$ cat config.mk
export PLATFORM = asap7
export DESIGN_NAME = multicycle_controller_flat
export DESIGN_NICKNAME = d
export VERILOG_FILES = /design/src/rtl/multicycle_controller_if.sv /design/src/rtl/multicycle_controller.sv /design/src/flat_wrapper.sv
export SDC_FILE = /design/constraint.sdc
export NUM_CORES = 1
export LEC_CHECK = 0
export BUFFER_PORTS_ARGS = -buffer_cell BUFx2_ASAP7_75t_R
export CORE_UTILIZATION = 35
export CORNER = BC
export CTS_BUF_LIST = BUFx8_ASAP7_75t_R BUFx16f_ASAP7_75t_R
export DETAILED_ROUTE_END_ITERATION = 10
export HOLD_SLACK_MARGIN = 5.0
export SETUP_SLACK_MARGIN = 2.0
export SLEW_MARGIN = 20
export SYNTH_ARGS = -nofsm -noshare
export SYNTH_HDL_FRONTEND = slang
export SYNTH_SLANG_ARGS = --single-unit
$ cat constraint.sdc
# times in ps, capacitances in fF
create_clock -name clk -period 210 [get_ports clk]
set_input_delay 0 -clock clk [delete_from_list [all_inputs] [get_ports clk]]
set_output_delay 0 -clock clk [all_outputs]
set_load 10 [all_outputs]
$ cat src/rtl/multicycle_controller_if.sv
// rtl/multicycle_controller_if.sv - instruction fields, status and datapath enables around the multicycle controller
interface multicycle_controller_if;
  logic [5:0] op;
  logic [5:0] funct;
  logic       zero;
  logic       mem_ready;
  logic       mem_req;
  logic       mem_write;
  logic       iord;
  logic       ir_write;
  logic       pc_en;
  logic [1:0] pc_src;
  logic       alu_src_a;
  logic [1:0] alu_src_b;
  logic       imm_zext;
  logic [2:0] alu_ctrl;
  logic       reg_dest;
  logic       mem_to_reg;
  logic       reg_write;
  logic       illegal;

  modport master (
    output op, funct, zero, mem_ready,
    input  mem_req, mem_write, iord, ir_write, pc_en, pc_src, alu_src_a, alu_src_b,
           imm_zext, alu_ctrl, reg_dest, mem_to_reg, reg_write, illegal
  );

  modport slave (
    input  op, funct, zero, mem_ready,
    output mem_req, mem_write, iord, ir_write, pc_en, pc_src, alu_src_a, alu_src_b,
           imm_zext, alu_ctrl, reg_dest, mem_to_reg, reg_write, illegal
  );
endinterface

$ cat src/rtl/multicycle_controller.sv
// rtl/multicycle_controller.sv - control FSM sequencing the shared multicycle MIPS datapath
module multicycle_controller (
  input  logic                   clk,
  input  logic                   reset,
  multicycle_controller_if.slave bus
);
  typedef enum logic [3:0] {
    FETCH, DECODE, MEMADR, MEMRD, MEMWB, MEMWR, EXECUTE,
    ALUWB, BRANCH, ADDIEX, ORIEX, IMMWB, JUMP
  } state_t;

  typedef struct packed {
    logic       mem_req;
    logic       mem_write;
    logic       iord;
    logic [1:0] pc_src;
    logic       alu_src_a;
    logic [1:0] alu_src_b;
    logic       imm_zext;
    logic [2:0] alu_ctrl;
    logic       reg_dest;
    logic       mem_to_reg;
    logic       reg_write;
  } moore_t;

  localparam logic [5:0] OP_RTYPE = 6'b000000;
  localparam logic [5:0] OP_LW    = 6'b100011;
  localparam logic [5:0] OP_SW    = 6'b101011;
  localparam logic [5:0] OP_BEQ   = 6'b000100;
  localparam logic [5:0] OP_BNE   = 6'b000101;
  localparam logic [5:0] OP_ADDI  = 6'b001000;
  localparam logic [5:0] OP_ORI   = 6'b001101;
  localparam logic [5:0] OP_J     = 6'b000010;

  localparam logic [2:0] ALU_ADD = 3'b010;
  localparam logic [2:0] ALU_SUB = 3'b110;
  localparam logic [2:0] ALU_AND = 3'b000;
  localparam logic [2:0] ALU_OR  = 3'b001;
  localparam logic [2:0] ALU_SLT = 3'b111;

  state_t     state;
  moore_t     mo;
  logic       op_valid;
  logic       funct_valid;
  logic [2:0] funct_alu;

  always_comb begin
    op_valid = 1'b0;
    case (bus.op)
      OP_RTYPE, OP_LW, OP_SW, OP_BEQ, OP_BNE, OP_ADDI, OP_ORI, OP_J: op_valid = 1'b1;
      default: op_valid = 1'b0;
    endcase
  end

  always_comb begin
    funct_valid = 1'b1;
    funct_alu   = ALU_ADD;
    case (bus.funct)
      6'b100000: funct_alu = ALU_ADD;
      6'b100010: funct_alu = ALU_SUB;
      6'b100100: funct_alu = ALU_AND;
      6'b100101: funct_alu = ALU_OR;
      6'b101010: funct_alu = ALU_SLT;
      default:   funct_valid = 1'b0;
    endcase
  end

  function automatic state_t next_state(input state_t s, input logic [5:0] op,
                                        input logic mem_ready, input logic funct_ok);
    state_t n;
    n = FETCH;
    case (s)
      FETCH:   n = mem_ready ? DECODE : FETCH;
      DECODE: begin
        case (op)
          OP_LW, OP_SW:   n = MEMADR;
          OP_RTYPE:       n = EXECUTE;
          OP_BEQ, OP_BNE: n = BRANCH;
          OP_ADDI:        n = ADDIEX;
          OP_ORI:         n = ORIEX;
          OP_J:           n = JUMP;
          default:        n = FETCH;
        endcase
      end
      MEMADR:  n = (op == OP_SW) ? MEMWR : MEMRD;
      MEMRD:   n = mem_ready ? MEMWB : MEMRD;
      MEMWR:   n = mem_ready ? FETCH : MEMWR;
      EXECUTE: n = funct_ok ? ALUWB : FETCH;
      ADDIEX:  n = IMMWB;
      ORIEX:   n = IMMWB;
      default: n = FETCH;
    endcase
    return n;
  endfunction

  // Decoded for the state being entered so the datapath controls come straight from flops.
  function automatic moore_t moore_out(input state_t s, input logic [2:0] falu);
    moore_t m;
    m = '0;
    case (s)
      FETCH:   begin m.mem_req = 1'b1; m.alu_src_b = 2'b01; m.alu_ctrl = ALU_ADD; end
      DECODE:  begin m.alu_src_b = 2'b11; m.alu_ctrl = ALU_ADD; end
      MEMADR:  begin m.alu_src_a = 1'b1; m.alu_src_b = 2'b10; m.alu_ctrl = ALU_ADD; end
      MEMRD:   begin m.mem_req = 1'b1; m.iord = 1'b1; end
      MEMWB:   begin m.reg_write = 1'b1; m.mem_to_reg = 1'b1; end
      MEMWR:   begin m.mem_req = 1'b1; m.mem_write = 1'b1; m.iord = 1'b1; end
      EXECUTE: begin m.alu_src_a = 1'b1; m.alu_ctrl = falu; end
      ALUWB:   begin m.reg_write = 1'b1; m.reg_dest = 1'b1; end
      BRANCH:  begin m.alu_src_a = 1'b1; m.alu_ctrl = ALU_SUB; m.pc_src = 2'b01; end
      ADDIEX:  begin m.alu_src_a = 1'b1; m.alu_src_b = 2'b10; m.alu_ctrl = ALU_ADD; end
      ORIEX:   begin m.alu_src_a = 1'b1; m.alu_src_b = 2'b10; m.imm_zext = 1'b1; m.alu_ctrl = ALU_OR; end
      IMMWB:   m.reg_write = 1'b1;
      JUMP:    m.pc_src = 2'b10;
      default: m = '0;
    endcase
    return m;
  endfunction

  always_ff @(posedge clk) begin
    if (reset) begin
      state <= FETCH;
      mo    <= moore_out(FETCH, ALU_ADD);
    end else begin
      state <= next_state(state, bus.op, bus.mem_ready, funct_valid);
      mo    <= moore_out(next_state(state, bus.op, bus.mem_ready, funct_valid), funct_alu);
    end
  end

  // Strobes are masked by reset combinationally so nothing fires in the cycle reset is sampled.
  assign bus.mem_req    = mo.mem_req & ~reset;
  assign bus.mem_write  = mo.mem_write & ~reset;
  assign bus.reg_write  = mo.reg_write & ~reset;
  assign bus.iord       = mo.iord;
  assign bus.pc_src     = mo.pc_src;
  assign bus.alu_src_a  = mo.alu_src_a;
  assign bus.alu_src_b  = mo.alu_src_b;
  assign bus.imm_zext   = mo.imm_zext;
  assign bus.alu_ctrl   = mo.alu_ctrl;
  assign bus.reg_dest   = mo.reg_dest;
  assign bus.mem_to_reg = mo.mem_to_reg;

  assign bus.ir_write = ~reset & (state == FETCH) & bus.mem_ready;
  assign bus.pc_en    = ~reset & (((state == FETCH) & bus.mem_ready) |
                                  ((state == BRANCH) & (bus.zero ^ (bus.op == OP_BNE))) |
                                  (state == JUMP));
  assign bus.illegal  = ~reset & (((state == DECODE) & ~op_valid) |
                                  ((state == EXECUTE) & ~funct_valid));
endmodule

$ cat src/flat_wrapper.sv
// flat-port wrapper written by rule: the top's interface ports become plain ports
module multicycle_controller_flat 
  (clk, reset, bus_op, bus_funct, bus_zero, bus_mem_ready, bus_mem_req, bus_mem_write, bus_iord, bus_ir_write, bus_pc_en, bus_pc_src, bus_alu_src_a, bus_alu_src_b, bus_imm_zext, bus_alu_ctrl, bus_reg_dest, bus_mem_to_reg, bus_reg_write, bus_illegal);
  multicycle_controller_if bus_i ();
  input  logic clk;
  input  logic reset;
  input wire logic [$bits(bus_i.op)-1:0] bus_op;
  input wire logic [$bits(bus_i.funct)-1:0] bus_funct;
  input wire logic [$bits(bus_i.zero)-1:0] bus_zero;
  input wire logic [$bits(bus_i.mem_ready)-1:0] bus_mem_ready;
  output wire logic [$bits(bus_i.mem_req)-1:0] bus_mem_req;
  output wire logic [$bits(bus_i.mem_write)-1:0] bus_mem_write;
  output wire logic [$bits(bus_i.iord)-1:0] bus_iord;
  output wire logic [$bits(bus_i.ir_write)-1:0] bus_ir_write;
  output wire logic [$bits(bus_i.pc_en)-1:0] bus_pc_en;
  output wire logic [$bits(bus_i.pc_src)-1:0] bus_pc_src;
  output wire logic [$bits(bus_i.alu_src_a)-1:0] bus_alu_src_a;
  output wire logic [$bits(bus_i.alu_src_b)-1:0] bus_alu_src_b;
  output wire logic [$bits(bus_i.imm_zext)-1:0] bus_imm_zext;
  output wire logic [$bits(bus_i.alu_ctrl)-1:0] bus_alu_ctrl;
  output wire logic [$bits(bus_i.reg_dest)-1:0] bus_reg_dest;
  output wire logic [$bits(bus_i.mem_to_reg)-1:0] bus_mem_to_reg;
  output wire logic [$bits(bus_i.reg_write)-1:0] bus_reg_write;
  output wire logic [$bits(bus_i.illegal)-1:0] bus_illegal;
  assign bus_i.op = bus_op;
  assign bus_i.funct = bus_funct;
  assign bus_i.zero = bus_zero;
  assign bus_i.mem_ready = bus_mem_ready;
  assign bus_mem_req = bus_i.mem_req;
  assign bus_mem_write = bus_i.mem_write;
  assign bus_iord = bus_i.iord;
  assign bus_ir_write = bus_i.ir_write;
  assign bus_pc_en = bus_i.pc_en;
  assign bus_pc_src = bus_i.pc_src;
  assign bus_alu_src_a = bus_i.alu_src_a;
  assign bus_alu_src_b = bus_i.alu_src_b;
  assign bus_imm_zext = bus_i.imm_zext;
  assign bus_alu_ctrl = bus_i.alu_ctrl;
  assign bus_reg_dest = bus_i.reg_dest;
  assign bus_mem_to_reg = bus_i.mem_to_reg;
  assign bus_reg_write = bus_i.reg_write;
  assign bus_illegal = bus_i.illegal;
  multicycle_controller u_core (.clk(clk), .reset(reset), .bus(bus_i));
endmodule
$ cat asap7_excerpts/config.mk
# Some lines of asap7/config.mk
# A value set with ?= is a default, which the design's own settings replace.
export DONT_USE_CELLS          = *x1p*_ASAP7* *xp*_ASAP7*
export DONT_USE_CELLS          += SDF* ICG*
export IO_PLACER_H             ?= M4
export IO_PLACER_V             ?= M5
export MIN_ROUTING_LAYER       ?= M2
export MIN_CLK_ROUTING_LAYER   ?= M4
export MAX_ROUTING_LAYER       ?= M7
$ cat asap7_excerpts/tech.lef
# Some lines of asap7/lef/asap7_tech_1x_201209.lef
LAYER M2
  TYPE ROUTING ;
  DIRECTION HORIZONTAL ;
  WIDTH 0.018 ;
  PITCH 0.045 0.036 ;
END M2
LAYER M3
  TYPE ROUTING ;
  DIRECTION VERTICAL ;
  PITCH 0.036 ;
  WIDTH 0.018 ;
END M3
LAYER M4
  TYPE ROUTING ;
  DIRECTION HORIZONTAL ;
  PITCH 0.048 ;
  WIDTH 0.024 ;
END M4
LAYER M5
  TYPE ROUTING ;
  DIRECTION VERTICAL ;
  PITCH 0.048 ;
  WIDTH 0.024 ;
END M5
LAYER M6
  TYPE ROUTING ;
  DIRECTION HORIZONTAL ;
  PITCH 0.064 ;
  WIDTH 0.032 ;
END M6
LAYER M7
  TYPE ROUTING ;
  DIRECTION VERTICAL ;
  PITCH 0.064 ;
  WIDTH 0.032 ;
  TYPE ROUTING ;
  DIRECTION VERTICAL ;
END M7
# Some lines of asap7/lef/asap7sc7p5t_28_R_1x_220121a.lef
SITE asap7sc7p5t
  CLASS CORE ;
  SIZE 0.054 BY 0.270 ;
END asap7sc7p5t
$ cat asap7_excerpts/setRC.tcl
# Some lines of asap7/setRC.tcl
# kohm/um and fF/um, for estimates until the routed wires are extracted.
set_layer_rc -layer M2 -resistance 4.62311E-02 -capacitance 1.84542E-01
set_layer_rc -layer M3 -resistance 3.63251E-02 -capacitance 1.53955E-01
set_layer_rc -layer M4 -resistance 2.03083E-02 -capacitance 1.89434E-01
set_layer_rc -layer M5 -resistance 1.93005E-02 -capacitance 1.71593E-01
set_layer_rc -layer M6 -resistance 1.18619E-02 -capacitance 1.76146E-01
set_layer_rc -layer M7 -resistance 1.25311E-02 -capacitance 1.47030E-01
set_wire_rc -signal -resistance 3.23151E-02 -capacitance 1.73323E-01
set_wire_rc -clock -resistance 5.13971E-02 -capacitance 1.44549E-01
$ cat asap7_excerpts/cells.lib
/* Excerpt of the cell library that the flow read, with its values unchanged. Cells: for some kinds
   of gate, the type with the most instances after synthesis of run 1. It also covers part of the
   worst setup path after synthesis of run 1. Delay tables are given for some arcs of that path, cut
   to the rows and columns near its slews and loads. All files have the units and conditions of the
   first. Everything else is left out. */
/* asap7/lib/NLDM/asap7sc7p5t_INVBUF_RVT_FF_nldm_220122.lib.gz */
library (asap7sc7p5t_INVBUF_RVT_FF_nldm_211120) {
  delay_model : table_lookup;
  capacitive_load_unit (1,ff);
  leakage_power_unit : "1pW";
  time_unit : "1ps";
  voltage_unit : "1V";
  nom_temperature : 0;
  nom_voltage : 0.77;
  operating_conditions (PVT_0P77V_0C) {
    process : 1;
    temperature : 0;
    voltage : 0.77;
  }
  lu_table_template (delay_template_7x7_x1) {
    variable_1 : input_net_transition;
    variable_2 : total_output_net_capacitance;
  }
  cell (BUFx2_ASAP7_75t_R) {
    area : 0.0729;
    leakage_power () {
      value : 86.9786;
    }
    pin (Y) {
      direction : output;
      function : "A";
    }
    pin (A) {
      direction : input;
      capacitance : 0.577042;
      rise_capacitance : 0.577042;
      fall_capacitance : 0.576706;
    }
  }
  cell (BUFx6f_ASAP7_75t_R) {
    area : 0.1458;
    pin (Y) {
      direction : output;
      function : "A";
      timing () {
        related_pin : "A";
        timing_sense : positive_unate;
        timing_type : combinational;
        cell_rise (delay_template_7x7_x1) {
          index_1 ("5, 10, 20");
          index_2 ("5.76, 11.52, 23.04");
          values ( \
            "12.8783, 15.8158, 21.211", \
            "14.4453, 17.3573, 22.7503", \
            "17.0001, 19.9247, 25.3504" \
          );
        }
      }
    }
    pin (A) {
      direction : input;
      capacitance : 1.33316;
      rise_capacitance : 1.33316;
      fall_capacitance : 1.32962;
    }
  }
  cell (INVx1_ASAP7_75t_R) {
    area : 0.04374;
    leakage_power () {
      value : 32.6162;
    }
    pin (Y) {
      direction : output;
      function : "!A";
    }
    pin (A) {
      direction : input;
      capacitance : 0.683716;
      rise_capacitance : 0.683678;
      fall_capacitance : 0.683716;
    }
  }
}
/* asap7/lib/NLDM/asap7sc7p5t_SIMPLE_RVT_FF_nldm_211120.lib.gz */
library (asap7sc7p5t_SIMPLE_RVT_FF_nldm_250407) {
  lu_table_template (delay_template_7x7) {
    variable_1 : input_net_transition;
    variable_2 : total_output_net_capacitance;
  }
  cell (AND3x2_ASAP7_75t_R) {
    area : 0.10206;
    pin (Y) {
      direction : output;
      function : "(A * B * C)";
      timing () {
        related_pin : "A";
        timing_sense : positive_unate;
        timing_type : combinational;
        cell_fall (delay_template_7x7) {
          index_1 ("5, 10");
          index_2 ("1.44, 2.88, 5.76");
          values ( \
            "11.9944, 14.1046, 17.7773", \
            "13.6799, 15.7943, 19.4755" \
          );
        }
      }
    }
    pin (A) {
      direction : input;
      capacitance : 0.654126;
      rise_capacitance : 0.653265;
      fall_capacitance : 0.654126;
    }
    pin (B) {
      direction : input;
      capacitance : 0.612335;
      rise_capacitance : 0.612335;
      fall_capacitance : 0.60135;
    }
    pin (C) {
      direction : input;
      capacitance : 0.645518;
      rise_capacitance : 0.645518;
      fall_capacitance : 0.633676;
    }
  }
  cell (NAND2x2_ASAP7_75t_R) {
    area : 0.1458;
    pin (Y) {
      direction : output;
      function : "(!A) + (!B)";
      timing () {
        related_pin : "A";
        timing_sense : negative_unate;
        timing_type : combinational;
        cell_rise (delay_template_7x7) {
          index_1 ("10, 20, 40");
          index_2 ("1.44, 2.88");
          values ( \
            "9.34862, 11.3785", \
            "12.2252, 14.6549", \
            "16.3774, 19.5022" \
          );
        }
      }
    }
    pin (A) {
      direction : input;
      capacitance : 2.09909;
      rise_capacitance : 2.09909;
      fall_capacitance : 2.03619;
    }
    pin (B) {
      direction : input;
      capacitance : 2.22176;
      rise_capacitance : 2.21795;
      fall_capacitance : 2.22176;
    }
  }
  cell (OR3x1_ASAP7_75t_R) {
    area : 0.08748;
    pin (Y) {
      direction : output;
      function : "(A) + (B) + (C)";
      timing () {
        related_pin : "C";
        timing_sense : positive_unate;
        timing_type : combinational;
        cell_fall (delay_template_7x7) {
          index_1 ("5, 10");
          index_2 ("0.72, 1.44, 2.88");
          values ( \
            "19.7481, 22.3152, 26.5745", \
            "20.6325, 23.1986, 27.4568" \
          );
        }
      }
    }
    pin (A) {
      direction : input;
      capacitance : 0.653695;
      rise_capacitance : 0.653695;
      fall_capacitance : 0.652467;
    }
    pin (B) {
      direction : input;
      capacitance : 0.613187;
      rise_capacitance : 0.60146;
      fall_capacitance : 0.613187;
    }
    pin (C) {
      direction : input;
      capacitance : 0.646268;
      rise_capacitance : 0.633163;
      fall_capacitance : 0.646268;
    }
  }
}
/* asap7/lib/NLDM/asap7sc7p5t_SEQ_RVT_FF_nldm_220123.lib */
library (asap7sc7p5t_SEQ_RVT_FF_nldm_220123) {
  lu_table_template (delay_template_7x7) {
    variable_1 : input_net_transition;
    variable_2 : total_output_net_capacitance;
  }
  cell (DFFHQNx1_ASAP7_75t_R) {
    area : 0.2916;
    leakage_power () {
      value : 150.698;
    }
    pin (QN) {
      direction : output;
      function : "IQN";
      timing () {
        related_pin : "CLK";
        timing_sense : non_unate;
        timing_type : rising_edge;
        cell_rise (delay_template_7x7) {
          index_1 ("5, 10");
          index_2 ("0.72, 1.44");
          values ( \
            "33.7549, 37.0862", \
            "35.3278, 38.6193" \
          );
        }
      }
    }
    pin (CLK) {
      direction : input;
      capacitance : 0.52201;
      rise_capacitance : 0.517449;
      fall_capacitance : 0.52201;
    }
    pin (D) {
      direction : input;
      capacitance : 0.62135;
      rise_capacitance : 0.62135;
      fall_capacitance : 0.619256;
    }
    ff (IQN,IQNN) {
      clocked_on : "CLK";
      next_state : "!D";
    }
  }
}
=== Cells and area after synthesis of run 1, for the excerpt's cell types ===
{| class="wikitable"
|+ Instances and area
! cell type !! number !! area (sq um)
|-
| INVx1 || 30 || 1.312
|-
| DFFHQNx1 || 19 || 5.540
|-
| BUFx2 || 11 || 0.802
|-
| OR3x1 || 7 || 0.612
|-
| BUFx6f || 3 || 0.437
|-
| NAND2x2 || 2 || 0.292
|-
| AND3x2 || 1 || 0.102
|-
| other types (23) || 99 || 10.731
|-
| all cells || 172 || 19.829
|}

=== Cell delays on the worst setup path before layout of run 1 ===
Ideal clock, no wire load.

* Path type: register to register
* Clock arrival at the launching flip-flop: 0.0 ps

{| class="wikitable"
|+ Arc by arc
! cell type !! pins !! edges !! input slew (ps) !! fanout !! output load (fF) !! arc delay (ps) !! output arrival (ps)
|-
| DFFHQNx1 || CLK -> QN || rise -> rise || 0.0 || 1 || 1.33 || 35.1 || 35.1
|-
| BUFx6f || A -> Y || rise -> rise || 16.7 || 9 || 7.61 || 17.1 || 52.1
|-
| NAND2x2 || A -> Y || rise -> fall || 11.2 || 2 || 1.80 || 7.0 || 59.2
|-
| OR3x1 || C -> Y || fall -> fall || 8.3 || 2 || 1.28 || 22.3 || 81.5
|-
| OR4x1 || D -> Y || fall -> fall || 11.3 || 1 || 1.33 || 28.9 || 110.4
|-
| BUFx6f || A -> Y || fall -> fall || 13.1 || 7 || 6.82 || 16.5 || 126.9
|-
| AND3x2 || A -> Y || fall -> fall || 9.3 || 5 || 4.31 || 17.4 || 144.3
|-
| OR4x1 || D -> Y || fall -> fall || 13.5 || 2 || 1.29 || 29.1 || 173.4
|-
| OA21x2 || A2 -> Y || fall -> fall || 13.0 || 2 || 4.26 || 23.6 || 197.0
|-
| NAND2x2 || A -> Y || fall -> rise || 15.1 || 1 || 0.62 || 9.6 || 206.5
|}

* Arrival: 206.5 ps
* Required time: 194.6 ps
* Setup slack: -11.9 ps

==> results.md, run 1 <==
- Outcome: complete, but fails checks
- Failing checks: negative setup slack
- Distinct cell type count after synthesis: 30
- Final Core Density: 0.488
- Post-Layout Cell Count: 284
- CTS buffer count: 3
- Worst-margin pin slew: 51.9 ps
- Final Hold Viols: 0
- Clk root buf: BUFx8
- Total gr overflow: 0
- Crit path DAT: 238 ps
- Post-synth top area share: 0.279
- Diode count: 0
- Drt pass-1 iters: 2
- Clk slew on worst S/H paths: 12 ps
- VDD IR max: around 3.2 mV
- Critical Path Source Type: flop
- Vias in the first global route: 1588
- CTS tree: done
- Syn Area/Cell: 0.115 sq um
- Pwr dens: 13000 nW/um^2
- Final setup fails: 3
- Hold Crit Class: in -> reg
- Dpl cells: 266
- WHS Path Cells: 4
- Clk sink count: 19
- Yosys warns: 1
- Final worst path period share: 1.01
- 1st-iter DRT viols: 30
- #FFs+latches synth: 19
- Initial cell density of the core: 0.365
- Die Span Y: 9.53 microns
- Chip width: 9.53 microns
- Reg with most FFs: u_core.state
- Final wirelength: 396 microns
- Post-Syn Instances: 172
- Post-layout min period: about 210 ps
- CP required: 237 ps
- Cell Area, Synth: about 20 sq um
- Core footprint: 54.3 sq um
- Synth area leaders: DFFHQNx1 (28%), INVx1 (6.6%), OR4x1 (4.6%), AND2x2 (4.4%), NOR2x1 (4.4%)
- Final HPWL DP: 321 microns
- Fraction of layout cells with a size suffix above 1: 0.474
- Htree depth: 1
- First-pass GRT wire length: 663 microns
- Detailed-route via count: roughly 1600
- Depth of the most critical reg-to-reg path: 8
- GP Congestion: 0.478
- Main flop type after synthesis: DFFHQNx1
- Multi-input logic area: between 10 and 15 sq um
- Commonest cells post-synth: INVx1 (30), DFFHQNx1 (19), BUFx2 (11), AND2x2 (10), NOR2x1 (10)
- Synth-to-Final Area Change: 33.7%
- Ys async rst share: 0
- Clk buf depth: 2
- Worst-Skew Late Latency: 34 ps
- Hold Startpoint: bus_funct[3]
- Global Route Usage Sum: 0.0560
- Crit. End Element: flop
- Routed len/inst: 1.39 microns
- Final slew viol count: 0
- Sequential area share after synthesis: 0.279
- Std cell rows: 27
- Sequential Area: roughly 5.6 sq um
- Hold EP: u_core.bus.alu_ctrl[0]
- Cell taking the most area after synthesis: DFFHQNx1
- Fmax: 4.72 GHz
- Clk_skew: 1.27 ps
- RSZ-0062 raised after global routing: true
- P_leak: 0.0184 uW
- Most frequent cell after synthesis: INVx1
- Die Area: 90.7 sq um
- Max-Cap Viols: 0
- Nets: 247
- WHS: 7.67 ps
- # DRC: 0
- Largest net degree at the start of global routing: 14
- Final worst setup slack: -1.66 ps
- Worst rel slew slack: 0.838
- FILL cells: between 200 and 300
- Syn nets: 188
- Antenna violation net count after detailed routing: 0
- Crit-path max FO: 5
- Max FFs per register: 4
- Reg-to-reg startpoint: u_core.state[0]
- Via/cell ratio: roughly 5.6
- Final total power: 346 uW
- Io pins: 34
- Port Buffers: 33
- Reg2reg setup slack: -2 ps
- R2r endpoint: u_core.bus.alu_ctrl[0]
- Setup CP Type: reg -> reg
worst max path at each step:
stage	start	to	slack, ps	cells past startpoint
after floorplan	u_core.state[0]	u_core.mo[14]	-12	9
after global placement	u_core.state[3]	u_core.mo[14]	-11	7
after detailed placement	u_core.state[3]	u_core.mo[14]	-14	7
after CTS	u_core.state[0]	u_core.bus.alu_ctrl[0]	-2	8
after global routing	u_core.state[0]	u_core.mo[14]	-8	7
final	u_core.state[0]	u_core.bus.alu_ctrl[0]	-2	8
kinds of logic (layout without fill, tap and decap cells):
group / count (synthesis) / count (layout) / share of synthesized area
AO/OA/AOI/OAI: 27 / 27 / 0.159
XOR/XNOR: 3 / 3 / 0.0243
buffers and inverters: 47 / 105 / 0.142
flip-flops: 19 / 19 / 0.279
AND/OR/NAND/NOR: 76 / 76 / 0.396
worst max-delay path: stages (launching register included):
cell and delay, ps:
DFFHQNx2 52, NAND2x2 9, OR3x1 22, OR4x1 32, BUFx3 19, NAND3x1 12
AND4x1 26, AND2x2 16, OA21x2 14
cells in the final DEF (no fill, tap or decap), types with 3 or more instances in the layout:
master	count
BUFx2	43
INVx1	29
BUFx3	26
DFFHQNx1	17
NOR2x1	10
AND2x2	10
OR4x1	9
NAND2x1	8
AO21x1	8
OR3x1	7
AND3x1	6
AND4x1	6
AOI21x1	6
OA21x2	6
OR5x1	4
NOR3x1	3
XNOR2x2	3
NAND3x1	3
BUFx8	3
power breakdown:
part	leakage, uW	internal, uW	switching (uW)
combinational	0.0148	40.2	50.1
sequential	0.00312	141	2.25
clock	0.000489	66.3	46.1
cell type report:
cell class / instances / area share
clock inverters: 1 / 0.00220
clock buffers: 3 / 0.0198
flip-flops and latches: 19 / 0.210
multi-input cells: 106 / 0.444
inverters: 30 / 0.0500
well taps: 54 / 0.0594
repair buffers: 71 / 0.215
repair_timing:
action	in CTS	in global routing
hold buffers	10	0
gates resized for setup	7	0
pin swaps	9	3
setup buffers	4	0
setup endpoints to repair	6	6
hold endpoints to repair	11	0
metal layers:
layer  vias to the layer above  GRT usage  routed length [microns]
M3                          82      0.121                      196
M5                           0     0.0206                       15
M7                           -          0                        0
M4                          15     0.0133                       43
M1                         688          -                        -
M2                         798      0.115                      141
M6                           0          0                        0
metrics by stage:
step	cell area, sq um	TNS, ps	setup WS [ps]
after floorplan	19.8	-33.7	-11.9
after global placement	24.5	-52.6	-11.4
after detailed placement	24.5	-59.8	-13.9
after CTS	26.5	-3.43	-1.97
after global routing	26.5	-32.5	-8.06
final	26.5	-3.50	-1.66
No activity file was read; power rests on OpenSTA's default activity.
==> run 2, diff against run 1 <==
- PLACE_DENSITY_LB_ADDON: unset -> 0.25
==> results.md, run 2 (synthesis gave the netlist of run 1 again) <==
- Clk buf depth: 2
- Clk_skew: 1.09 ps
- Antenna violation net count after detailed routing: 0
- Worst-path cell chain: BUFx6f > NAND2x2 > OR3x1 > OR4x1 > BUFx3 > NAND3x1 > AND4x1 > AND2x2 > OA21x2
- Clk slew on worst S/H paths: around 12 ps
- Max FFs per register: 4
- Routed len/inst: 1.42 microns
- Post-route cell area: 26.3 sq um
- Detailed-route via count: 1598
- Post-DP Area: 24.4 sq um
- P_leak: 0.0183 uW
- WHS: 7.43 ps
- Post-placement setup slack: -10.7 ps
- Core footprint: 54.3 sq um
- Die Area: 90.7 sq um
- Drt pass-1 iters: 3
- Final setup TNS: -6.67 ps
- M3 WL post-DR: between 150 and 200 microns
- Final setup fails: 4
- Final worst path period share: 1.02
- Fraction of layout cells with a size suffix above 1: 0.459
- Vias in the first global route: ~1500
- Reg with most FFs: u_core.state
- First-pass GRT wire length: 666 microns
- Via/cell ratio: about 5.6
- Outcome: complete, but fails checks
- Diode count: 0
- 1st-iter DRT viols: 41
- Critical Path Source Type: flop
- M4 WL post-DR: roughly 33 microns
- Multi-input logic area: 11.7 sq um
- Failing checks: negative setup slack
- Largest net degree at the start of global routing: 15
- Final Hold Viols: 0
- Htree depth: 1
- Max-Cap Viols: 0
- M2 wire length: roughly 160 microns
- Std cell rows: 27
- Most frequent cells in the layout: BUFx2 (42), INVx1 (31), BUFx3 (25)
- Fmax: 4.69 GHz
- Commonest non-fill, non-tap cell in the layout: BUFx2
- Clk root buf: BUFx8
- Final wirelength: 402 microns
- Crit-path max FO: 5
- Final worst setup slack: -3.39 ps
- Port Buffers: 33
- Setup CP Type: reg -> reg
- CTS tree: done
- Io pins: 34
- Nets: between 200 and 250
- Hold Crit Class: in -> reg
- Crit. End Element: flop
- Crit path DAT: about 240 ps
- Final slew viol count: 0
- FILL cells: 291
- Sequential Area: 5.55 sq um
- Worst-margin pin slew: 54.0 ps
- Final HPWL DP: 329 microns
- Chip width: 9.53 microns
- CP max stage cell: DFFHQNx1
- RSZ-0062 raised after global routing: true
- CP required: 237 ps
- Die Span Y: 9.53 microns
- Clk sink count: 19
- Pwr dens: 13100 nW/um^2
- Post-layout min period: about 210 ps
- Final Core Density: 0.485
- Worst stage delay on the critical path: 39 ps
- CTS buffer count: 3
- VDD IR max: 3.07 mV
- Global Route Usage Sum: 0.0568
- GP Congestion: 0.485
- WP buf/inv: 2
- Initial cell density of the core: 0.365
- # DRC: 0
- Total gr overflow: 0
- Worst-Skew Late Latency: 33 ps
- Synth-to-Final Area Change: 32.8%
- Worst rel slew slack: 0.831
- Crit path max-delay family: simple AND/OR/NAND/NOR gates
run 2: cell count changes in the layout (fill, tap and decap cells not counted), sizes merged:
cell  delta
BUF      -1
run 2: what timing repair did:
item / CTS / global route
pin swaps: 7 / 1
hold buffers: 10 / 0
cloned: 0 / 0
setup endpoints to repair: 6 / 8
setup buffers: 3 / 1
gates resized for setup: 5 / 2
endpoints found under the hold margin: 11 / 0
run 2: area by class of cell:
type,instances,area share
multi-input combinational,106,0.443
timing repair buffer,70,0.215
sequential,19,0.211
tap,54,0.0598
inverter,30,0.0498
clock buffer,3,0.0199
clock inverter,1,0.00166
run 2: metal layers:
metal,up-vias,GRT usage,share of wire
M1,686,-,-
M2,817,0.124,0.39
M3,76,0.115,0.48
M4,19,0.0115,0.082
M5,0,0.0259,0.052
M6,0,0,0
M7,-,0,0
run 2: worst register-to-register path, stage delays in order, from the launching register on:
cell,delay [ps]
DFFHQNx1,39
BUFx6f,16
NAND2x2,7
OR3x1,23
OR4x1,33
BUFx3,20
NAND3x1,12
AND4x1,26
AND2x2,16
OA21x2,14
run 2: through the flow:
| step | instances | total power, uW |
|---|---|---|
| 4_1_cts | 282 | 345 |
| 2_1_floorplan | 172 | 210 |
| 3_3_place_gp | 265 | 232 |
| 6_report | 283 | 344 |
| 3_5_place_dp | 265 | 232 |
| 5_1_grt | 283 | 353 |
run 2: final timing paths:
check	start	endpoint	slack [ps]	cells after the start
worst max-delay path	u_core.state[3]	u_core.bus.alu_ctrl[0]	-3	9
worst min-delay path	bus_funct[3]	u_core.bus.alu_ctrl[0]	7	4
worst max register to register	u_core.state[3]	u_core.bus.alu_ctrl[0]	-3	9
worst min register to register	u_core.state[0]	u_core.bus.pc_src[1]	78	3
run 2: power breakdown:
group / switching [uW] / internal [uW] / total (uW)
sequential: 1.92 / 141 / 143
combinational: 50.0 / 40.0 / 90.1
clock: 45.0 / 65.9 / 111
total: 97.0 / 247 / 344
==> run 3, diff against run 2 <==
- ABC_AREA: unset -> 1
==> results.md, run 3 <==
- Final Hold Viols: 0
- P_leak: 0.0178 uW
- Hold Startpoint: bus_op[4]
- Total gr overflow: 0
- 1st-iter DRT viols: 10
- Worst-margin pin slew: 57.7 ps
- Pwr dens: 12300 nW/um^2
- Routed len/inst: 1.21 microns
- Die Area: 98.5 sq um
- Final wirelength: roughly 370 microns
- #FFs+latches synth: 19
- RSZ-0062 raised after global routing: true
- Vias in the first global route: between 1500 and 2000
- Setup CP Type: reg -> out
- Max-Cap Viols: 0
- Via/cell ratio: 5.11
- Post-Syn Instances: 202
- Clk sink count: 19
- Global Route Usage Sum: 0.0491
- Clk_skew: 1.92 ps
- Cell taking the most area after synthesis: DFFHQNx1
- Final slew viol count: 0
- CTS buffer count: 3
- Most frequent cell after synthesis: INVx1
- Commonest cells post-synth: INVx1 (40), NOR2x1 (32), NAND2x1 (22), DFFHQNx1 (19), AND3x1 (11)
- Final total power: 342 uW
- Synth-to-Final Area Change: 26.0%
- Detailed-route via count: 1570
- Htree depth: 1
- Worst stage delay on the critical path: 43 ps
- Hold Crit Class: in -> reg
- Antenna violation net count after detailed routing: 0
- Worst rel slew slack: 0.820
- Reg with most FFs: u_core.state
- Crit-path max FO: 5
- Core footprint: 61.7 sq um
- Crit path DAT: 204 ps
- Sequential Area: 5.54 sq um
- Post-DP Area: 25.9 sq um
- Cell Area, Synth: 22.0 sq um
- Final worst path period share: 0.970
- CP max stage cell: DFFHQNx1
- Clk buf depth: 2
- Drt pass-1 iters: 2
- Die Span Y: 9.93 microns
- Nets: approximately 270
- Clk slew on worst S/H paths: 12 ps
- Syn Area/Cell: ~0.11 sq um
- Fmax: roughly 4.9 GHz
- Std cell rows: 29
- Diode count: 0
- Main flop type after synthesis: DFFHQNx1
- Io pins: 34
- GP Congestion: 0.482
- Chip width: 9.93 microns
- First-pass GRT wire length: about 630 microns
- Final HPWL DP: 320 microns
- Commonest non-fill, non-tap cell in the layout: BUFx2
- Largest net degree at the start of global routing: 13
- Depth of the most critical reg-to-reg path: 10
- Post-synth top area share: 0.252
- # DRC: 0
- Max FFs per register: 4
- Yosys warns: 1
- Ys async rst share: 0
- Most frequent cells in the layout: BUFx2 (41), INVx1 (40), NOR2x1 (31)
- Worst-path cell chain: INVx1 > NOR2x1 > NAND2x2 > INVx1 > BUFx3 > AND3x1 > OA21x2 > BUFx3
- WHS Path Cells: 4
- Critical Path Source Type: flop
- FILL cells: roughly 330
- Outcome: finished clean
- CP required: 210 ps
- Fraction of layout cells with a size suffix above 1: 0.361
- Port Buffers: 33
- Post-layout min period: 204 ps
- Crit. Startpoint: u_core.state[1]
- Distinct cell type count after synthesis: 25
- Multi-input logic area: between 10 and 15 sq um
- Syn nets: 218
- Reg-to-reg startpoint: u_core.state[0]
- Final setup fails: 0
- Worst-Skew Late Latency: 34 ps
- Sequential area share after synthesis: 0.252
- VDD IR max: between 2 and 2.5 mV
- Synth area leaders: DFFHQNx1 (25%), NOR2x1 (13%), NAND2x1 (8.8%), INVx1 (8.0%), AOI21x1 (5.3%)
- Crit. End Element: output pin
- Initial cell density of the core: 0.356
- Clk root buf: BUFx8
- CTS tree: done
- Post-route cell area: 27.7 sq um
## run 3: cell count changes after synthesis, moves of 5 or more
cell	previous run	this run
INVx2	0	5
OR4x1	9	1
NOR2x1	10	32
NAND2x1	8	22
OR3x1	7	1
INVx1	30	40
## run 3: critical path, delay by kind of cell, from the launching register on
kind / cells / cell delay [ps]
buffers and inverters: 4 / 61
DFF: 1 / 43
and+or+nand+nor: 3 / 48
AOI/OAI and AO/OA: 1 / 16
## run 3: power by group
group	internal [uW]	total (uW)	leakage [uW]	switching [uW]
clock	65.9	110	0.000473	43.7
sequential	141	143	0.00303	1.70
combinational	31.2	89.4	0.0143	58.1
total	238	342	0.0178	104
## run 3: through the flow
step / utilization / worst slack, ps / hold WS, ps / instances / setup TNS [ps]
5_1_grt: 0.449 / -0.677 / 7.46 / 307 / -0.778
2_1_floorplan: - / 4.33 / -2.49 / 202 / 0
3_3_place_gp: 0.420 / 1.82 / 19.6 / 291 / 0
4_1_cts: 0.441 / 2.84 / 6.57 / 305 / 0
3_5_place_dp: 0.420 / 2.47 / 19.9 / 291 / 0
6_report: 0.449 / 6.24 / 6.87 / 307 / 0
## run 3: kinds of logic (layout without fill, tap and decap cells)
logic type / Yosys count / in the layout / synth area share
AOI/OAI and AO/OA: 26 / 26 / 0.132
and+or+nand+nor: 102 / 102 / 0.484
DFF: 19 / 19 / 0.252
buffers and inverters: 55 / 102 / 0.132
## run 3: path summary, 6_finish.rpt
kind,endpoint,slack [ps]
worst max register to register,u_core.bus.alu_ctrl[1],7
worst max-delay path,bus_illegal,6
worst min register to register,u_core.bus.mem_to_reg,78
worst min-delay path,u_core.bus.pc_src[1],7
## run 3: final cells by class
cell class,instances,share of cell area
Clock buffer,3,0.0189
Tap cell,58,0.0611
Clock inverter,1,0.00158
Timing Repair Buffer,53,0.146
Inverter,45,0.0747
Multi-Input combinational cell,128,0.498
Sequential cell,19,0.200
## run 3: layer usage
layer / track usage / wire, microns / share of wire
M2: 0.103 / 148 / 0.40
M3: 0.0981 / 175 / 0.47
M4: 0.0190 / 33 / 0.089
M5: 0.0190 / 13 / 0.035
M6: 0 / 0 / 0
M7: 0 / 0 / 0
## run 3: timing repair
item	4_1_cts	5_1_grt
hold buffers	9	0
setup buffers	1	2
hold endpoints to repair	10	0
pin swaps	0	8
endpoints found under the setup margin	1	5
resized for setup	0	6
